The PDK used here is IHP SG13G2 with a modified .lib file: the timing, capacitance and power values were changed, while the .lef, .gds and wire RC files are unchanged. All results below are for the modified .lib, and differ from what the original PDK gives.

===== config.mk =====
export PLATFORM = ihp-sg13g2
export DESIGN_NAME = reg_file
export DESIGN_NICKNAME = d
export VERILOG_FILES = /design/src/rtl/y86_pkg.sv /design/src/rtl/reg_read_port.sv /design/src/rtl/reg_file.sv
export SDC_FILE = /design/constraint.sdc
export NUM_CORES = 2
export LEC_CHECK = 0
export BUFFER_PORTS_ARGS = -buffer_cell sg13g2_buf_4
export CAP_MARGIN = 20
export CORE_MARGIN = 22
export CORE_UTILIZATION = 40
export DETAILED_ROUTE_END_ITERATION = 7
export GPL_ROUTABILITY_DRIVEN = 1
export LIB_FILES = /design/modified/sg13g2_stdcell_typ_1p20V_25C.lib
export PLACE_DENSITY = 0.64
export SLEW_MARGIN = 20
export SYNTH_ARGS = -nofsm -noshare
export SYNTH_HDL_FRONTEND = slang
export SYNTH_SLANG_ARGS = --single-unit
export TNS_END_PERCENT = 1

===== constraint.sdc =====
create_clock -name clk -period 3.05 [get_ports clk]
set_input_delay 0.1525 -clock clk [delete_from_list [all_inputs] [get_ports clk]]
set_output_delay 0.1525 -clock clk [all_outputs]
set_load 0.02 [all_outputs]

===== src/rtl/y86_pkg.sv =====
`default_nettype none
// ============================================================================
//  Module      : y86_pkg
//  Description : Shared Y86-64 constants, word type and register-ID helper.
//  Revision    : 1.0 - initial release
// ============================================================================
package y86_pkg;

    typedef logic [63:0] word_t;

    localparam int        NREG  = 15;
    localparam logic [3:0] RRSP  = 4'h4;
    localparam logic [3:0] RNONE = 4'hF;

    localparam logic [3:0] IHALT   = 4'h0;
    localparam logic [3:0] INOP    = 4'h1;
    localparam logic [3:0] IRRMOVQ = 4'h2;
    localparam logic [3:0] IIRMOVQ = 4'h3;
    localparam logic [3:0] IRMMOVQ = 4'h4;
    localparam logic [3:0] IMRMOVQ = 4'h5;
    localparam logic [3:0] IOPQ    = 4'h6;
    localparam logic [3:0] IJXX    = 4'h7;
    localparam logic [3:0] ICALL   = 4'h8;
    localparam logic [3:0] IRET    = 4'h9;
    localparam logic [3:0] IPUSHQ  = 4'hA;
    localparam logic [3:0] IPOPQ   = 4'hB;

    // IDs at or above the implemented register count behave as "no register".
    function automatic logic isReg(input logic [3:0] id, input int nreg);
        return int'(id) < nreg;
    endfunction

endpackage
`default_nettype wire


===== src/rtl/reg_read_port.sv =====
`default_nettype none
// ============================================================================
//  Module      : reg_read_port
//  Description : One register-file read port: ID decode and, when
//                REGFILE_BYPASS_EN is defined, write-data forwarding (M > E).
//  Revision    : 1.0 - initial release
// ============================================================================
module reg_read_port
    import y86_pkg::*;
#(
    parameter int NREG = y86_pkg::NREG
) (
    input  logic [3:0]  src,
    input  word_t       regs [NREG],
    input  logic [3:0]  dstE,
    input  word_t       valE,
    input  logic [3:0]  dstM,
    input  word_t       valM,
    input  logic        wrEn,
    output word_t       val
);

    word_t w_stored;

    always_comb begin
        w_stored = '0;
        if (isReg(src, NREG)) begin
            w_stored = regs[src];
        end
    end

`ifdef REGFILE_BYPASS_EN
    // An invalid src can never equal a valid dst, so no separate src check.
    always_comb begin
        val = w_stored;
        if (wrEn && isReg(dstM, NREG) && (src == dstM)) begin
            val = valM;
        end else if (wrEn && isReg(dstE, NREG) && (src == dstE)) begin
            val = valE;
        end
    end
`else
    logic w_unused;

    assign val      = w_stored;
    assign w_unused = ^{dstE, valE, dstM, valM, wrEn};
`endif

endmodule
`default_nettype wire


===== src/rtl/reg_file.sv =====
`default_nettype none
// ============================================================================
//  Module      : reg_file
//  Description : Y86-64 register file, two combinational read ports and two
//                write ports (E, M). Optional macro: REGFILE_BYPASS_EN.
//  Revision    : 1.0 - initial release
// ============================================================================
module reg_file
    import y86_pkg::*;
#(
    parameter int    NREG     = y86_pkg::NREG,
    parameter word_t RSP_INIT = 64'h0
) (
    input  logic        clk,
    input  logic        rst_n,
    input  logic [3:0]  srcA,
    input  logic [3:0]  srcB,
    output logic [63:0] valA,
    output logic [63:0] valB,
    input  logic [3:0]  dstE,
    input  logic [63:0] valE,
    input  logic [3:0]  dstM,
    input  logic [63:0] valM,
    input  logic        wrEn,
    output logic [63:0] rspOut
);

    word_t r_regs [NREG];
    logic  w_wrActive;
    logic  w_eValid;
    logic  w_mValid;

    // Gating with rst_n keeps forwarded data off the outputs during reset.
    assign w_wrActive = wrEn & rst_n;
    assign w_mValid   = isReg(dstM, NREG);
    assign w_eValid   = isReg(dstE, NREG) && !(w_mValid && (dstM == dstE));

    always_ff @(posedge clk or negedge rst_n) begin
        if (!rst_n) begin
            for (int i = 0; i < NREG; i++) begin
                r_regs[i] <= (i == int'(RRSP)) ? RSP_INIT : '0;
            end
        end else if (wrEn) begin
            if (w_eValid) begin
                r_regs[dstE] <= valE;
            end
            if (w_mValid) begin
                r_regs[dstM] <= valM;
            end
        end
    end

    reg_read_port #(.NREG(NREG)) u_readA (
        .src  (srcA),
        .regs (r_regs),
        .dstE (dstE),
        .valE (valE),
        .dstM (dstM),
        .valM (valM),
        .wrEn (w_wrActive),
        .val  (valA)
    );

    reg_read_port #(.NREG(NREG)) u_readB (
        .src  (srcB),
        .regs (r_regs),
        .dstE (dstE),
        .valE (valE),
        .dstM (dstM),
        .valM (valM),
        .wrEn (w_wrActive),
        .val  (valB)
    );

    generate
        if (NREG > int'(RRSP)) begin : g_rsp
            assign rspOut = r_regs[RRSP];
        end else begin : g_noRsp
            assign rspOut = '0;
        end
    endgenerate

endmodule
`default_nettype wire


===== ihp-sg13g2_excerpts/config.mk =====
# From ihp-sg13g2/config.mk (excerpt)
# A value set with ?= is a default, which the design's own settings replace.
export DONT_USE_CELLS += \
sg13g2_lgcp_1 \
sg13g2_sighold \
sg13g2_slgcp_1 \
sg13g2_dfrbp_2
export IO_PLACER_V ?= Metal2
export IO_PLACER_H ?= Metal3
export MIN_ROUTING_LAYER    ?= Metal2
export MAX_ROUTING_LAYER    ?= Metal5

===== ihp-sg13g2_excerpts/tech.lef =====
# From ihp-sg13g2/lef/sg13g2_tech.lef (excerpt)
LAYER Metal2
  TYPE ROUTING ;
  DIRECTION VERTICAL ;
  PITCH 0.48 ;
  WIDTH 0.20 ;
END Metal2
LAYER Metal3
  TYPE ROUTING ;
  DIRECTION HORIZONTAL ;
  PITCH 0.42 ;
  WIDTH 0.20 ;
END Metal3
LAYER Metal4
  TYPE ROUTING ;
  DIRECTION VERTICAL ;
  PITCH 0.48 ;
  WIDTH 0.20 ;
END Metal4
LAYER Metal5
  TYPE ROUTING ;
  DIRECTION HORIZONTAL ;
  PITCH 0.42 ;
  WIDTH 0.20 ;
END Metal5
# From ihp-sg13g2/lef/sg13g2_stdcell.lef (excerpt)
SITE CoreSite
  CLASS CORE ;
  SIZE 0.48 BY 3.78 ;
END CoreSite

===== ihp-sg13g2_excerpts/setRC.tcl =====
# From ihp-sg13g2/setRC.tcl (excerpt)
# kohm/um and pF/um, for estimates until the routed wires are extracted.
set_layer_rc -layer Metal2 -resistance 2.53519E-03 -capacitance 1.69121E-04
set_layer_rc -layer Metal3 -resistance 1.54329E-03 -capacitance 1.82832E-04
set_layer_rc -layer Metal4 -resistance 6.31424E-04 -capacitance 1.66454E-04
set_layer_rc -layer Metal5 -resistance 6.84051E-04 -capacitance 8.57431E-05
set_wire_rc -signal -resistance 2.07259E-03 -capacitance 1.73072E-04
set_wire_rc -clock -resistance 2.48603E-03 -capacitance 1.44812E-04

===== ihp-sg13g2_excerpts/modified/cells.lib =====
/* Modified .lib (not the original IHP SG13G2 values) */
/* An excerpt, not the whole library; the values are the modified ones that the flow read. Cells:
   for some kinds of gate, the type with the most instances after synthesis. Some cells of the worst
   setup path after synthesis are included. Some of that path's arcs have their delay table, with
   only the index points near the path's slews and loads. Where several tables fit an arc's edges,
   the slowest sets its delay; tables that set no delay on this path are left out. Further tables
   are examples, with their first few index points only. Other cells, attributes and tables are
   omitted. */
/* /design/modified/sg13g2_stdcell_typ_1p20V_25C.lib (modified) */
library (sg13g2_stdcell_typ_1p20V_25C) {
  delay_model : table_lookup;
  capacitive_load_unit (1,pf);
  leakage_power_unit : "1pW";
  time_unit : "1ns";
  voltage_unit : "1V";
  nom_voltage : 1.2;
  power_lut_template (POWER_7x7ds1) {
    variable_1 : input_transition_time;
    variable_2 : total_output_net_capacitance;
  }
  lu_table_template (TIMING_DELAY_7x7ds1) {
    variable_1 : input_net_transition;
    variable_2 : total_output_net_capacitance;
  }
  power_lut_template (passive_POWER_7x1ds1) {
    variable_1 : input_transition_time;
  }
  cell (sg13g2_a22oi_1) {
    area : 10.8486;
    cell_leakage_power : 322.167;
    pin (Y) {
      direction : "output";
      function : "!((A1*A2)+(B1*B2))";
      timing () {
        related_pin : "A1";
        timing_sense : negative_unate;
        timing_type : combinational;
        cell_rise (TIMING_DELAY_7x7ds1) {
          index_1 ("0.0186, 0.0966, 0.174");
          index_2 ("0.001, 0.0234, 0.039");
          values ( \
            "0.0475863, 0.163284, 0.242652", \
            "0.0721846, 0.192593, 0.27229", \
            "0.0868124, 0.21699, 0.297399" \
          );
        }
      }
      internal_power () {
        related_pin : "B2";
        rise_power (POWER_7x7ds1) {
          index_1 ("0.0186, 0.0966, 0.174");
          index_2 ("0.001, 0.0234");
          values ( \
            "0.00357755, 0.00391537", \
            "0.00321145, 0.00360276", \
            "0.0032839, 0.00357593" \
          );
        }
      }
    }
    pin (A1) {
      direction : "input";
      capacitance : 0.00328983;
    }
    pin (A2) {
      direction : "input";
      capacitance : 0.00328143;
    }
    pin (B1) {
      direction : "input";
      capacitance : 0.00322014;
    }
    pin (B2) {
      direction : "input";
      capacitance : 0.00319631;
    }
  }
  cell (sg13g2_and2_1) {
    area : 9.072;
    cell_leakage_power : 287.605;
    pin (X) {
      direction : "output";
      function : "(A*B)";
      timing () {
        related_pin : "A";
        timing_sense : positive_unate;
        timing_type : combinational;
        cell_rise (TIMING_DELAY_7x7ds1) {
          index_1 ("0.0186, 0.0966");
          index_2 ("0.001, 0.0234, 0.039");
          values ( \
            "0.0609937, 0.124275, 0.164482", \
            "0.0906082, 0.154785, 0.194922" \
          );
        }
      }
    }
    pin (A) {
      direction : "input";
      capacitance : 0.00350873;
    }
    pin (B) {
      direction : "input";
      capacitance : 0.00349985;
    }
  }
  cell (sg13g2_buf_2) {
    area : 9.072;
    cell_leakage_power : 392.137;
    pin (X) {
      direction : "output";
      function : "A";
      timing () {
        related_pin : "A";
        timing_sense : positive_unate;
        timing_type : combinational;
        cell_rise (TIMING_DELAY_7x7ds1) {
          index_1 ("0.0186, 0.0966");
          index_2 ("0.001, 0.0468, 0.078, 0.1296");
          values ( \
            "0.0661606, 0.148918, 0.200561, 0.285463", \
            "0.11034, 0.194373, 0.245959, 0.330802" \
          );
        }
      }
    }
    pin (A) {
      direction : "input";
      capacitance : 0.00311692;
    }
  }
  cell (sg13g2_buf_4) {
    area : 14.5152;
    pin (X) {
      direction : "output";
      function : "A";
      timing () {
        related_pin : "A";
        timing_sense : positive_unate;
        timing_type : combinational;
        cell_rise (TIMING_DELAY_7x7ds1) {
          index_1 ("0.0186, 0.0966, 0.174");
          index_2 ("0.001, 0.0936, 0.156");
          values ( \
            "0.083618, 0.172837, 0.224783", \
            "0.132823, 0.223438, 0.275113", \
            "0.167641, 0.261174, 0.31265" \
          );
        }
      }
    }
    pin (A) {
      direction : "input";
      capacitance : 0.00440556;
    }
  }
  cell (sg13g2_dfrbpq_1) {
    area : 48.9888;
    cell_leakage_power : 898.508;
    pin (Q) {
      direction : "output";
      function : "IQ";
      timing () {
        related_pin : "CLK";
        timing_sense : non_unate;
        timing_type : rising_edge;
        cell_rise (TIMING_DELAY_7x7ds1) {
          index_1 ("0.0186, 0.0966");
          index_2 ("0.001, 0.0234");
          values ( \
            "0.139118, 0.197185", \
            "0.172556, 0.231135" \
          );
        }
      }
    }
    pin (CLK) {
      direction : "input";
      capacitance : 0.00354519;
      internal_power () {
        rise_power (passive_POWER_7x1ds1) {
          index_1 ("0.0186, 0.0966, 0.174");
          values ( \
            "0.0118201, 0.0114067, 0.011435" \
          );
        }
      }
    }
    pin (D) {
      direction : "input";
      capacitance : 0.00181711;
    }
    pin (RESET_B) {
      direction : "input";
      capacitance : 0.00651092;
    }
    ff (IQ,IQN) {
      clear : "RESET_B'";
      clocked_on : "CLK";
      next_state : "D";
    }
  }
  cell (sg13g2_inv_1) {
    area : 5.4432;
    cell_leakage_power : 129.157;
    pin (Y) {
      direction : "output";
      function : "!(A)";
      timing () {
        related_pin : "A";
        timing_sense : negative_unate;
        timing_type : combinational;
        cell_rise (TIMING_DELAY_7x7ds1) {
          index_1 ("0.0186, 0.0966, 0.174");
          index_2 ("0.001, 0.0234");
          values ( \
            "0.0302301, 0.124798", \
            "0.0585551, 0.187247", \
            "0.0727052, 0.236714" \
          );
        }
      }
    }
    pin (A) {
      direction : "input";
      capacitance : 0.00401443;
    }
  }
  cell (sg13g2_mux4_1) {
    area : 38.1024;
    cell_leakage_power : 748.61;
    pin (X) {
      direction : "output";
      function : "(A0*(!S0*!S1))+(A1*(S0*!S1))+(A2*(!S0*S1))+(A3*(S0*S1))";
      timing () {
        related_pin : "A2";
        timing_sense : positive_unate;
        timing_type : combinational;
        cell_fall (TIMING_DELAY_7x7ds1) {
          index_1 ("0.0186, 0.0966, 0.174");
          index_2 ("0.001, 0.0234");
          values ( \
            "0.214054, 0.316176", \
            "0.254305, 0.35644", \
            "0.286193, 0.388585" \
          );
        }
      }
      timing () {
        related_pin : "S0";
        timing_sense : negative_unate;
        timing_type : combinational;
        when : "(A2 * !A3 * S1)";
        cell_fall (TIMING_DELAY_7x7ds1) {
          index_1 ("0.174, 0.3294, 0.6408");
          index_2 ("0.001, 0.0234");
          values ( \
            "0.327203, 0.428904", \
            "0.374028, 0.475489", \
            "0.443985, 0.545783" \
          );
        }
      }
      internal_power () {
        related_pin : "S1";
        rise_power (POWER_7x7ds1) {
          index_1 ("0.0186, 0.0966, 0.174");
          index_2 ("0.001, 0.0234, 0.039");
          values ( \
            "0.00810575, 0.00843188, 0.00848169", \
            "0.00842556, 0.00882057, 0.00884652", \
            "0.00872198, 0.00902075, 0.00909923" \
          );
        }
      }
    }
    pin (A0) {
      direction : "input";
      capacitance : 0.00322758;
    }
    pin (A1) {
      direction : "input";
      capacitance : 0.0032013;
    }
    pin (A2) {
      direction : "input";
      capacitance : 0.00322602;
    }
    pin (A3) {
      direction : "input";
      capacitance : 0.00329766;
    }
    pin (S0) {
      direction : "input";
      capacitance : 0.00956858;
    }
    pin (S1) {
      direction : "input";
      capacitance : 0.00582094;
    }
  }
  cell (sg13g2_nand2_1) {
    area : 7.2576;
    cell_leakage_power : 215.301;
    pin (Y) {
      direction : "output";
      function : "!(A*B)";
      timing () {
        related_pin : "A";
        timing_sense : negative_unate;
        timing_type : combinational;
        cell_rise (TIMING_DELAY_7x7ds1) {
          index_1 ("0.0186, 0.0966");
          index_2 ("0.001, 0.0234");
          values ( \
            "0.0268072, 0.102495", \
            "0.0515726, 0.152825" \
          );
        }
      }
    }
    pin (A) {
      direction : "input";
      capacitance : 0.00288593;
    }
    pin (B) {
      direction : "input";
      capacitance : 0.00297812;
    }
  }
  cell (sg13g2_nor2_1) {
    area : 7.2576;
    cell_leakage_power : 139.311;
    pin (Y) {
      direction : "output";
      function : "!(A+B)";
      timing () {
        related_pin : "A";
        timing_sense : negative_unate;
        timing_type : combinational;
        cell_rise (TIMING_DELAY_7x7ds1) {
          index_1 ("0.0186, 0.0966");
          index_2 ("0.001, 0.0234");
          values ( \
            "0.0356557, 0.146979", \
            "0.055769, 0.173434" \
          );
        }
      }
    }
    pin (A) {
      direction : "input";
      capacitance : 0.00383126;
    }
    pin (B) {
      direction : "input";
      capacitance : 0.00367802;
    }
  }
  cell (sg13g2_o21ai_1) {
    area : 9.072;
    cell_leakage_power : 222.886;
    pin (Y) {
      direction : "output";
      function : "!((A1+A2)*B1)";
      timing () {
        related_pin : "A1";
        timing_sense : negative_unate;
        timing_type : combinational;
        cell_rise (TIMING_DELAY_7x7ds1) {
          index_1 ("0.0186, 0.0966");
          index_2 ("0.001, 0.0234, 0.039");
          values ( \
            "0.0695152, 0.232572, 0.344223", \
            "0.0991622, 0.266273, 0.378219" \
          );
        }
      }
    }
    pin (A1) {
      direction : "input";
      capacitance : 0.00350641;
    }
    pin (A2) {
      direction : "input";
      capacitance : 0.00347422;
    }
    pin (B1) {
      direction : "input";
      capacitance : 0.00333802;
    }
  }
  cell (sg13g2_or2_1) {
    area : 9.072;
    cell_leakage_power : 213.705;
    pin (X) {
      direction : "output";
      function : "(A+B)";
      timing () {
        related_pin : "A";
        timing_sense : positive_unate;
        timing_type : combinational;
        cell_rise (TIMING_DELAY_7x7ds1) {
          index_1 ("0.0186, 0.0966, 0.174");
          index_2 ("0.001, 0.0234, 0.039");
          values ( \
            "0.049039, 0.106437, 0.144223", \
            "0.0813714, 0.139224, 0.177057", \
            "0.102222, 0.160832, 0.198629" \
          );
        }
      }
    }
    pin (A) {
      direction : "input";
      capacitance : 0.00365375;
    }
    pin (B) {
      direction : "input";
      capacitance : 0.00339974;
    }
  }
  cell (sg13g2_xor2_1) {
    area : 14.5152;
    cell_leakage_power : 354.849;
    pin (X) {
      direction : "output";
      function : "(A^B)";
      timing () {
        related_pin : "A";
        timing_sense : non_unate;
        timing_type : combinational;
        cell_rise (TIMING_DELAY_7x7ds1) {
          index_1 ("0.0186, 0.0966");
          index_2 ("0.001, 0.0234");
          values ( \
            "0.0599007, 0.19448", \
            "0.0890864, 0.228242" \
          );
        }
      }
    }
    pin (A) {
      direction : "input";
      capacitance : 0.00614744;
    }
    pin (B) {
      direction : "input";
      capacitance : 0.0054951;
    }
  }
}

(results with the modified .lib)
# After elaboration in Yosys (flattened, before gate mapping)

Cells that the tools add are included.

Flip-flop bits (word level): 960
Bits of input ports: 147
Output and inout bits: 192
Word-level logic and storage cells: 52

Equality and inequality tests: 1
Reduce and logical (&&, ||, !) cells: 5
Muxes and demuxes: 17
$lt $le $gt $ge: 10
Bitwise gates (word level): 4

Operator list:

| operator           | number |
|---|---|
| $mux 960           | 3 |
| $bwmux 960         | 2 |
| $bmux 64 s4        | 2 |
| $demux 64 s4       | 2 |
| $mux 64            | 8 |
| $ge 5x5->1 const B | 4 |
| $not 4->5          | 4 |
| $lt 4x4->1 const B | 4 |
| $lt 5x1->1 const B | 2 |
| $eq 4x4->1         | 1 |
| $logic_and 1x1->1  | 4 |
| $logic_not 1->1    | 1 |

# Logic depth before layout (Yosys ltp)

Depth after elaboration: 10
Mapped depth: 10
Mapped depth without buffers: 5

# Hierarchy

From an unflattened synthesis, not the netlist that was laid out.

Cell total of the unflattened synthesis: 7995
Area, all modules: 132243.5 um^2

By module, submodules not included:

| module        | sequential area each (um^2) | area an instance (um^2) | times used | cells an instance |
|---|---|---|---|---|
| reg_file      | 47029.2                     | 103445.0                | 1          | 6519 |
| reg_read_port | 0.0                         | 14399.3                 | 2          | 738 |

# Worst setup path after synthesis

No wires, ideal clock.

Kind: in2out
From: input port srcA[2]
To: output port valA[0]
Arrival time: 1.333 ns
Slack: 1.564 ns
Buffers on the path: 3
Required time: 2.897 ns
Stages: 5
Path through: buf_2 buf_4 buf_2 mux4_1 mux4_1

Cells in the longest elaborated chain, start to end: 5
Elaborated cells between the ends (all ways): 6
Classes of those cells: order compare: 1; mux: 4; bitwise: 1

Ends and longest elaborated chain:

| item                                        | RTL line            | text |
|---|---|---|
| from (decl)                                 | reg_file.sv:16      | `input logic [3:0] srcA,` |
| $not 4->5 (implied by the code)             | reg_read_port.sv:28 | `w_stored = regs[src];` |
| $bmux 64 s4                                 | reg_read_port.sv:28 |  |
| $mux 64 (implied by the code) (2 in series) | reg_read_port.sv:28 |  |
| $mux 64 *                                   | reg_read_port.sv:27 | `if (isReg(src, NREG)) begin` |
| to (decl)                                   | reg_file.sv:18      | `output logic [63:0] valA,` |

Mark *: on every way between the ends. The rest lies on a longest branch, timed or not. The select of a mux whose other input is x is not followed.

# Final worst setup path

From: input port dstM[2]
To: register r_regs[630] (netlist bit)

Cells in the longest elaborated chain, start to end: 8
Elaborated cells between the ends (all ways): 15
Classes of those cells: order compare: 3; eq/ne: 1; mux: 6; bitwise: 1; reduce/logical: 4

Ends and longest elaborated chain:

| item                                               | RTL line       | text |
|---|---|---|
| from (decl)                                        | reg_file.sv:22 | `input logic [3:0] dstM,` |
| branches (longest 7 deep; another with $ge 5x5->1) | -              |  |
| $mux 960 *                                         | reg_file.sv:47 | `if (w_mValid) begin` |
| to (signal, indexed assignment)                    | reg_file.sv:41 | `r_regs[i] <= (i == int'(RRSP)) ? RSP_INIT : '0;` |
| to (signal, indexed assignment)                    | reg_file.sv:45 | `r_regs[dstE] <= valE;` |
| to (signal, indexed assignment)                    | reg_file.sv:48 | `r_regs[dstM] <= valM;` |
| to (decl)                                          | reg_file.sv:28 | `word_t r_regs [NREG];` |

Every way passes the cells marked *. The select of a mux whose other input is x is not followed.
A chain may end at the register's enable or synchronous reset.

# Cells and area after synthesis, for the excerpt's cell types

Cells by type:

| library cell     | number | area (um^2) |
|---|---|---|
| o21ai_1          | 1061   | 9625.4 |
| a22oi_1          | 1039   | 11271.7 |
| dfrbpq_1         | 960    | 47029.2 |
| nand2_1          | 541    | 3926.4 |
| inv_1            | 516    | 2808.7 |
| mux4_1           | 418    | 15926.8 |
| buf_2            | 365    | 3311.3 |
| nor2_1           | 209    | 1516.8 |
| buf_4            | 144    | 2090.2 |
| and2_1           | 129    | 1170.3 |
| xor2_1           | 3      | 43.5 |
| or2_1            | 3      | 27.2 |
| other types (18) | 900    | 10919.1 |
| total            | 6288   | 109666.6 |

# Slew, load and delay along the worst setup path after synthesis

No wires, ideal clock.

Kind: in2out
Arrival at the input port: 0.1525 ns

Arc by arc:

| library cell | arc   | edge in and out | input transition (ns) | load (pF) | cell delay (ns) |
|---|---|---|---|---|---|
| buf_2        | A->X  | rise->rise      | 0.0000                | 0.0121    | 0.0756 |
| buf_4        | A->X  | rise->rise      | 0.0422                | 0.0345    | 0.1310 |
| buf_2        | A->X  | rise->rise      | 0.0610                | 0.1140    | 0.2845 |
| mux4_1       | S0->X | rise->fall      | 0.2831                | 0.0032    | 0.3700 |
| mux4_1       | A2->X | fall->fall      | 0.0551                | 0.0200    | 0.3195 |

Arrival time: 1.3330 ns
Required time: 2.8975 ns
Slack: 1.5645 ns

(results with the modified .lib)
==> impl_results.html <==
<table>
<tr><th>Metric</th><th>Value</th></tr>
<tr><th colspan="2">Outcome</th></tr>
<tr><td>Run status</td><td>finished with violations</td></tr>
<tr><td>Violations in the final reports</td><td>max-fanout violations</td></tr>
<tr><th colspan="2">Power and ir drop</th></tr>
<tr><td>Reported leakage power</td><td>19500 nW</td></tr>
<tr><td>Max VDD drop</td><td>12800 uV</td></tr>
<tr><td>Seq pwr share</td><td>51.5%</td></tr>
<tr><td>Relative contribution of combinational cells to total power</td><td>17.5%</td></tr>
<tr><td>Net Sw Power</td><td>11.2 mW</td></tr>
<tr><td>Total power divided by cell area</td><td>379 nW/um2</td></tr>
<tr><td>Internal power</td><td>36.1 mW</td></tr>
<tr><td>Clk network pwr share</td><td>31.0%</td></tr>
<tr><td>Switch share</td><td>23.6%</td></tr>
<tr><th colspan="2">STA</th></tr>
<tr><td>Post-route setup slack</td><td>0.194 ns</td></tr>
<tr><td>Worst Hold Margin</td><td>0.121 ns</td></tr>
<tr><td>Final TNS setup</td><td>0 ns</td></tr>
<tr><td>Number of max-slew violations in the final report</td><td>0</td></tr>
<tr><td>Number of max-fanout violations in the final report</td><td>1</td></tr>
<tr><td>Slew at the pin with the worst max-slew slack</td><td>0.872 ns</td></tr>
<tr><td>Max-Slew Margin vs Limit</td><td>65.2%</td></tr>
<tr><td>Peak Freq</td><td>350 MHz</td></tr>
<tr><td>Clock period minus worst slack</td><td>2.86 ns</td></tr>
<tr><td>RSZ-0062 raised after global routing</td><td>no</td></tr>
<tr><td>Clock skew after layout</td><td>0 ns</td></tr>
<tr><td>Final Cycle Share</td><td>93.6%</td></tr>
<tr><td>Final number of setup-violating endpoints</td><td>0</td></tr>
<tr><td>Number of hold-slack violations in the final timing report</td><td>0</td></tr>
<tr><th colspan="2">Routing</th></tr>
<tr><td>1st-pass router iterations</td><td>5</td></tr>
<tr><td>Vias per std cell</td><td>7.95</td></tr>
<tr><td>Post-DR wirelength/cell</td><td>48.9 um</td></tr>
<tr><td># DRC</td><td>0</td></tr>
<tr><td>WL final</td><td>356000 um</td></tr>
<tr><td>Iter 0 DRT Violations</td><td>5683</td></tr>
<tr><td>Residual antenna-violating net count after detailed routing</td><td>0</td></tr>
<tr><td>Total via count after detailed routing</td><td>57.8k</td></tr>
<tr><th colspan="2">Synthesis</th></tr>
<tr><td>Number of warnings printed during yosys synthesis</td><td>1</td></tr>
<tr><td>Fraction of the yosys area taken by sequential cells</td><td>42.9%</td></tr>
<tr><td>Cell count after synthesis</td><td>6288</td></tr>
<tr><td>Average instance area after synthesis</td><td>17.4 um2</td></tr>
<tr><td>Syn Std Cell Area</td><td>110000 um2</td></tr>
<tr><td>Number of synthesized register bits</td><td>960</td></tr>
<tr><td>Cell variety after synth</td><td>30</td></tr>
<tr><td>Post-synth net total</td><td>6435</td></tr>
<tr><th colspan="2">Clock network</th></tr>
<tr><td>H-tree depth</td><td>5</td></tr>
<tr><td>Clock Path Buffers</td><td>4</td></tr>
<tr><td>Insertion delay to the later sink of the worst-skew pair</td><td>0.53 ns</td></tr>
<tr><td>CTS tree</td><td>built</td></tr>
<tr><td>Clk slew on worst S/H paths</td><td>0.03 ns</td></tr>
<tr><td>TritonCTS Buffers</td><td>169</td></tr>
<tr><td>Setup fix buffers added after clock tree synthesis</td><td>0</td></tr>
<tr><td>TritonCTS Sinks</td><td>960</td></tr>
<tr><td>CTS Root Buffer Type</td><td>sg13g2_buf_16</td></tr>
<tr><th colspan="2">Finish</th></tr>
<tr><td>Ratio of cells with drive above 1 in the final layout</td><td>9.82%</td></tr>
<tr><td>Layout Nets</td><td>7409</td></tr>
<tr><td>Filler Cells Inserted</td><td>15.7k</td></tr>
<tr><td>Antenna Diode Count</td><td>0</td></tr>
<tr><td>Syn-to-layout area delta</td><td>13.7%</td></tr>
<tr><th colspan="2">Die</th></tr>
<tr><td>Boundary Pins</td><td>339</td></tr>
<tr><td>Effective utilization at floorplan</td><td>40.2%</td></tr>
<tr><td>Core ar.</td><td>273000 um2</td></tr>
<tr><td>Well tap count</td><td>0</td></tr>
<tr><td>Die Span Y</td><td>568 um</td></tr>
<tr><td>Placement Rows</td><td>138</td></tr>
<tr><td>Die footprint</td><td>322000 um2</td></tr>
<tr><td>Overall die width</td><td>568 um</td></tr>
<tr><th colspan="2">Setup path</th></tr>
<tr><td>Required time at the endpoint of the critical path</td><td>3.47 ns</td></tr>
<tr><td>Crit start category</td><td>input pin</td></tr>
<tr><td>Worst path arrival time</td><td>3.28 ns</td></tr>
<tr><td>Kind of end point of the critical path</td><td>register</td></tr>
<tr><td>Setup Crit Path Kind</td><td>in2reg</td></tr>
<tr><td>Largest driver fanout on the critical path</td><td>8</td></tr>
<tr><th colspan="2">Global routing</th></tr>
<tr><td>GRT Resource Usage Total</td><td>13.7%</td></tr>
<tr><td>Number of antenna violations at the first check in global routing</td><td>1</td></tr>
<tr><td>Global route total overflow</td><td>0</td></tr>
<tr><td>Maximum number of pins on one net before global-route repair</td><td>17</td></tr>
<tr><td>Number of global-route vias before repair</td><td>55.5k</td></tr>
<tr><td>Wire length of the first global-routing pass</td><td>495000 um</td></tr>
<tr><th colspan="2">Hold path</th></tr>
<tr><td>Path category of the worst min-delay check</td><td>in2reg</td></tr>
<tr><th colspan="2">Flow run</th></tr>
<tr><td>Max-capacitance violation count</td><td>0</td></tr>
<tr><th colspan="2">Placed design</th></tr>
<tr><td>Port buffer count</td><td>338</td></tr>
<tr><td>Pre-CTS worst setup slack</td><td>0.563 ns</td></tr>
<tr><td>Final weighted congestion in routability-driven placement</td><td>0.546</td></tr>
<tr><td>Placed wire-length estimate after detailed placement</td><td>275000 um</td></tr>
</table>
## layout by cell type (no fill, tap or decap), drive strengths merged
cell / Yosys / layout
and2: 129 / 129
nor2b: 30 / 30
a221oi: 15 / 15
dlygate4sd3: 0 / 189
mux2: 161 / 161
or2: 3 / 3
buf: 980 / 1771
nand4: 2 / 2
nor3: 21 / 21
dfrbpq: 960 / 960
and3: 2 / 2
nor2: 215 / 215
inv: 519 / 519
or4: 1 / 1
mux4: 418 / 418
xor2: 3 / 3
nand2: 543 / 543
a21oi: 175 / 175
nand3: 4 / 4
a22oi: 1039 / 1039
nand2b: 7 / 7
o21ai: 1061 / 1061
## cell families after synthesis
group                     share of synthesized area, %
muxes                                             17.2
and+or+nand+nor                                   6.74
DFF                                               42.9
AOI/OAI and AO/OA                                 20.7
buffers and inverters                             12.4
xor gates and xnor gates                        0.0397
## through the flow
step	area, um2	power (mW)	util (%)	std cells
6_report	125000	47.3	45.7	7268
4_1_cts	125000	46.9	45.7	7267
3_3_place_gp	114000	32.2	41.6	6901
5_1_grt	125000	48.4	45.7	7268
3_5_place_dp	114000	32.4	41.6	6902
2_1_floorplan	110000	29.1	-	6288
## registers in the layout, indices dropped and copies added, names as in the netlist
signal  count
rspOut     64
r_regs    896
## synth_stat cells
cell	count	area, um2
sg13g2_nor2_1	209	1520
sg13g2_nor2_2	6	65.3
sg13g2_and3_1	2	25.4
sg13g2_buf_2	365	3310
sg13g2_and2_1	129	1170
sg13g2_buf_8	96	2260
sg13g2_or4_1	1	14.5
sg13g2_buf_4	144	2090
sg13g2_xor2_1	3	43.5
sg13g2_a22oi_1	1039	11300
sg13g2_buf_16	11	499
sg13g2_nand3_1	4	36.3
sg13g2_a221oi_1	15	218
sg13g2_inv_2	2	14.5
sg13g2_nor3_2	6	98.0
sg13g2_nand4_1	2	21.8
sg13g2_inv_1	516	2810
sg13g2_nor3_1	15	136
sg13g2_o21ai_1	1061	9630
sg13g2_dfrbpq_1	960	47000
sg13g2_a21oi_1	175	1590
sg13g2_nor2b_1	30	272
sg13g2_nand2_1	541	3930
sg13g2_buf_1	364	2640
sg13g2_mux2_1	161	2920
sg13g2_mux4_1	418	15900
sg13g2_inv_8	1	18.1
sg13g2_nand2_2	2	21.8
sg13g2_nand2b_1	7	63.5
sg13g2_or2_1	3	27.2
## timing repair
item | CTS | global route
hold buffers | 188 | 1
resized for setup | 0 | 0
hold endpoints to repair | 734 | 1
## worst paths after layout
kind / from / to / slack (ns) / depth (start not counted)
max: dstM[2] / r_regs[630] / 0.19 / 11
min reg2reg: r_regs[87] / r_regs[87] / 0.29 / 2
max reg2reg: rspOut[22] / rspOut[22] / 2.38 / 2
max in group asynchronous: rst_n / r_regs[357] / 1.44 / 6
min in group asynchronous: rst_n / r_regs[128] / 0.15 / 2
min: dstM[1] / r_regs[483] / 0.12 / 5
## layer usage
metal	up-vias	GRT usage [%]	routed length, um
Metal1	25800	-	-
Metal2	28000	31.2	156000
Metal3	3796	22.9	164000
Metal4	164	1.54	33100
Metal5	-	0.160	2300
## power by group through the flow
| stage | clock network, mW | registers [mW] | logic (mW) |
|---|---|---|---|
| 2_1_floorplan | 0 | 23.7 | 5.46 |
| 3_3_place_gp | 0 | 24.3 | 7.85 |
| 3_5_place_dp | 0 | 24.4 | 7.97 |
| 4_1_cts | 14.5 | 24.3 | 8.18 |
| 5_1_grt | 15.0 | 24.5 | 8.85 |
| 6_report | 14.7 | 24.3 | 8.27 |
## critical path, stage by stage
cell                  delay (ns)
sg13g2_dlygate4sd3_1        0.41
sg13g2_buf_4                0.15
sg13g2_buf_1                0.21
sg13g2_nand2b_1             0.33
sg13g2_nor2_2               0.14
sg13g2_buf_1                0.47
sg13g2_buf_1                0.30
sg13g2_buf_1                0.37
sg13g2_a22oi_1              0.14
sg13g2_dlygate4sd3_1        0.50
sg13g2_o21ai_1              0.09
## layout make-up
type / count / area [um2] / area share [%]
clock buffer: 177 / 8030 / 6.43
sequential: 960 / 47000 / 37.7
timing repair buffer: 1783 / 17900 / 14.3
inverter: 519 / 2840 / 2.28
multi-input combinational: 3829 / 49000 / 39.3
(Power assumes the default switching activity.)
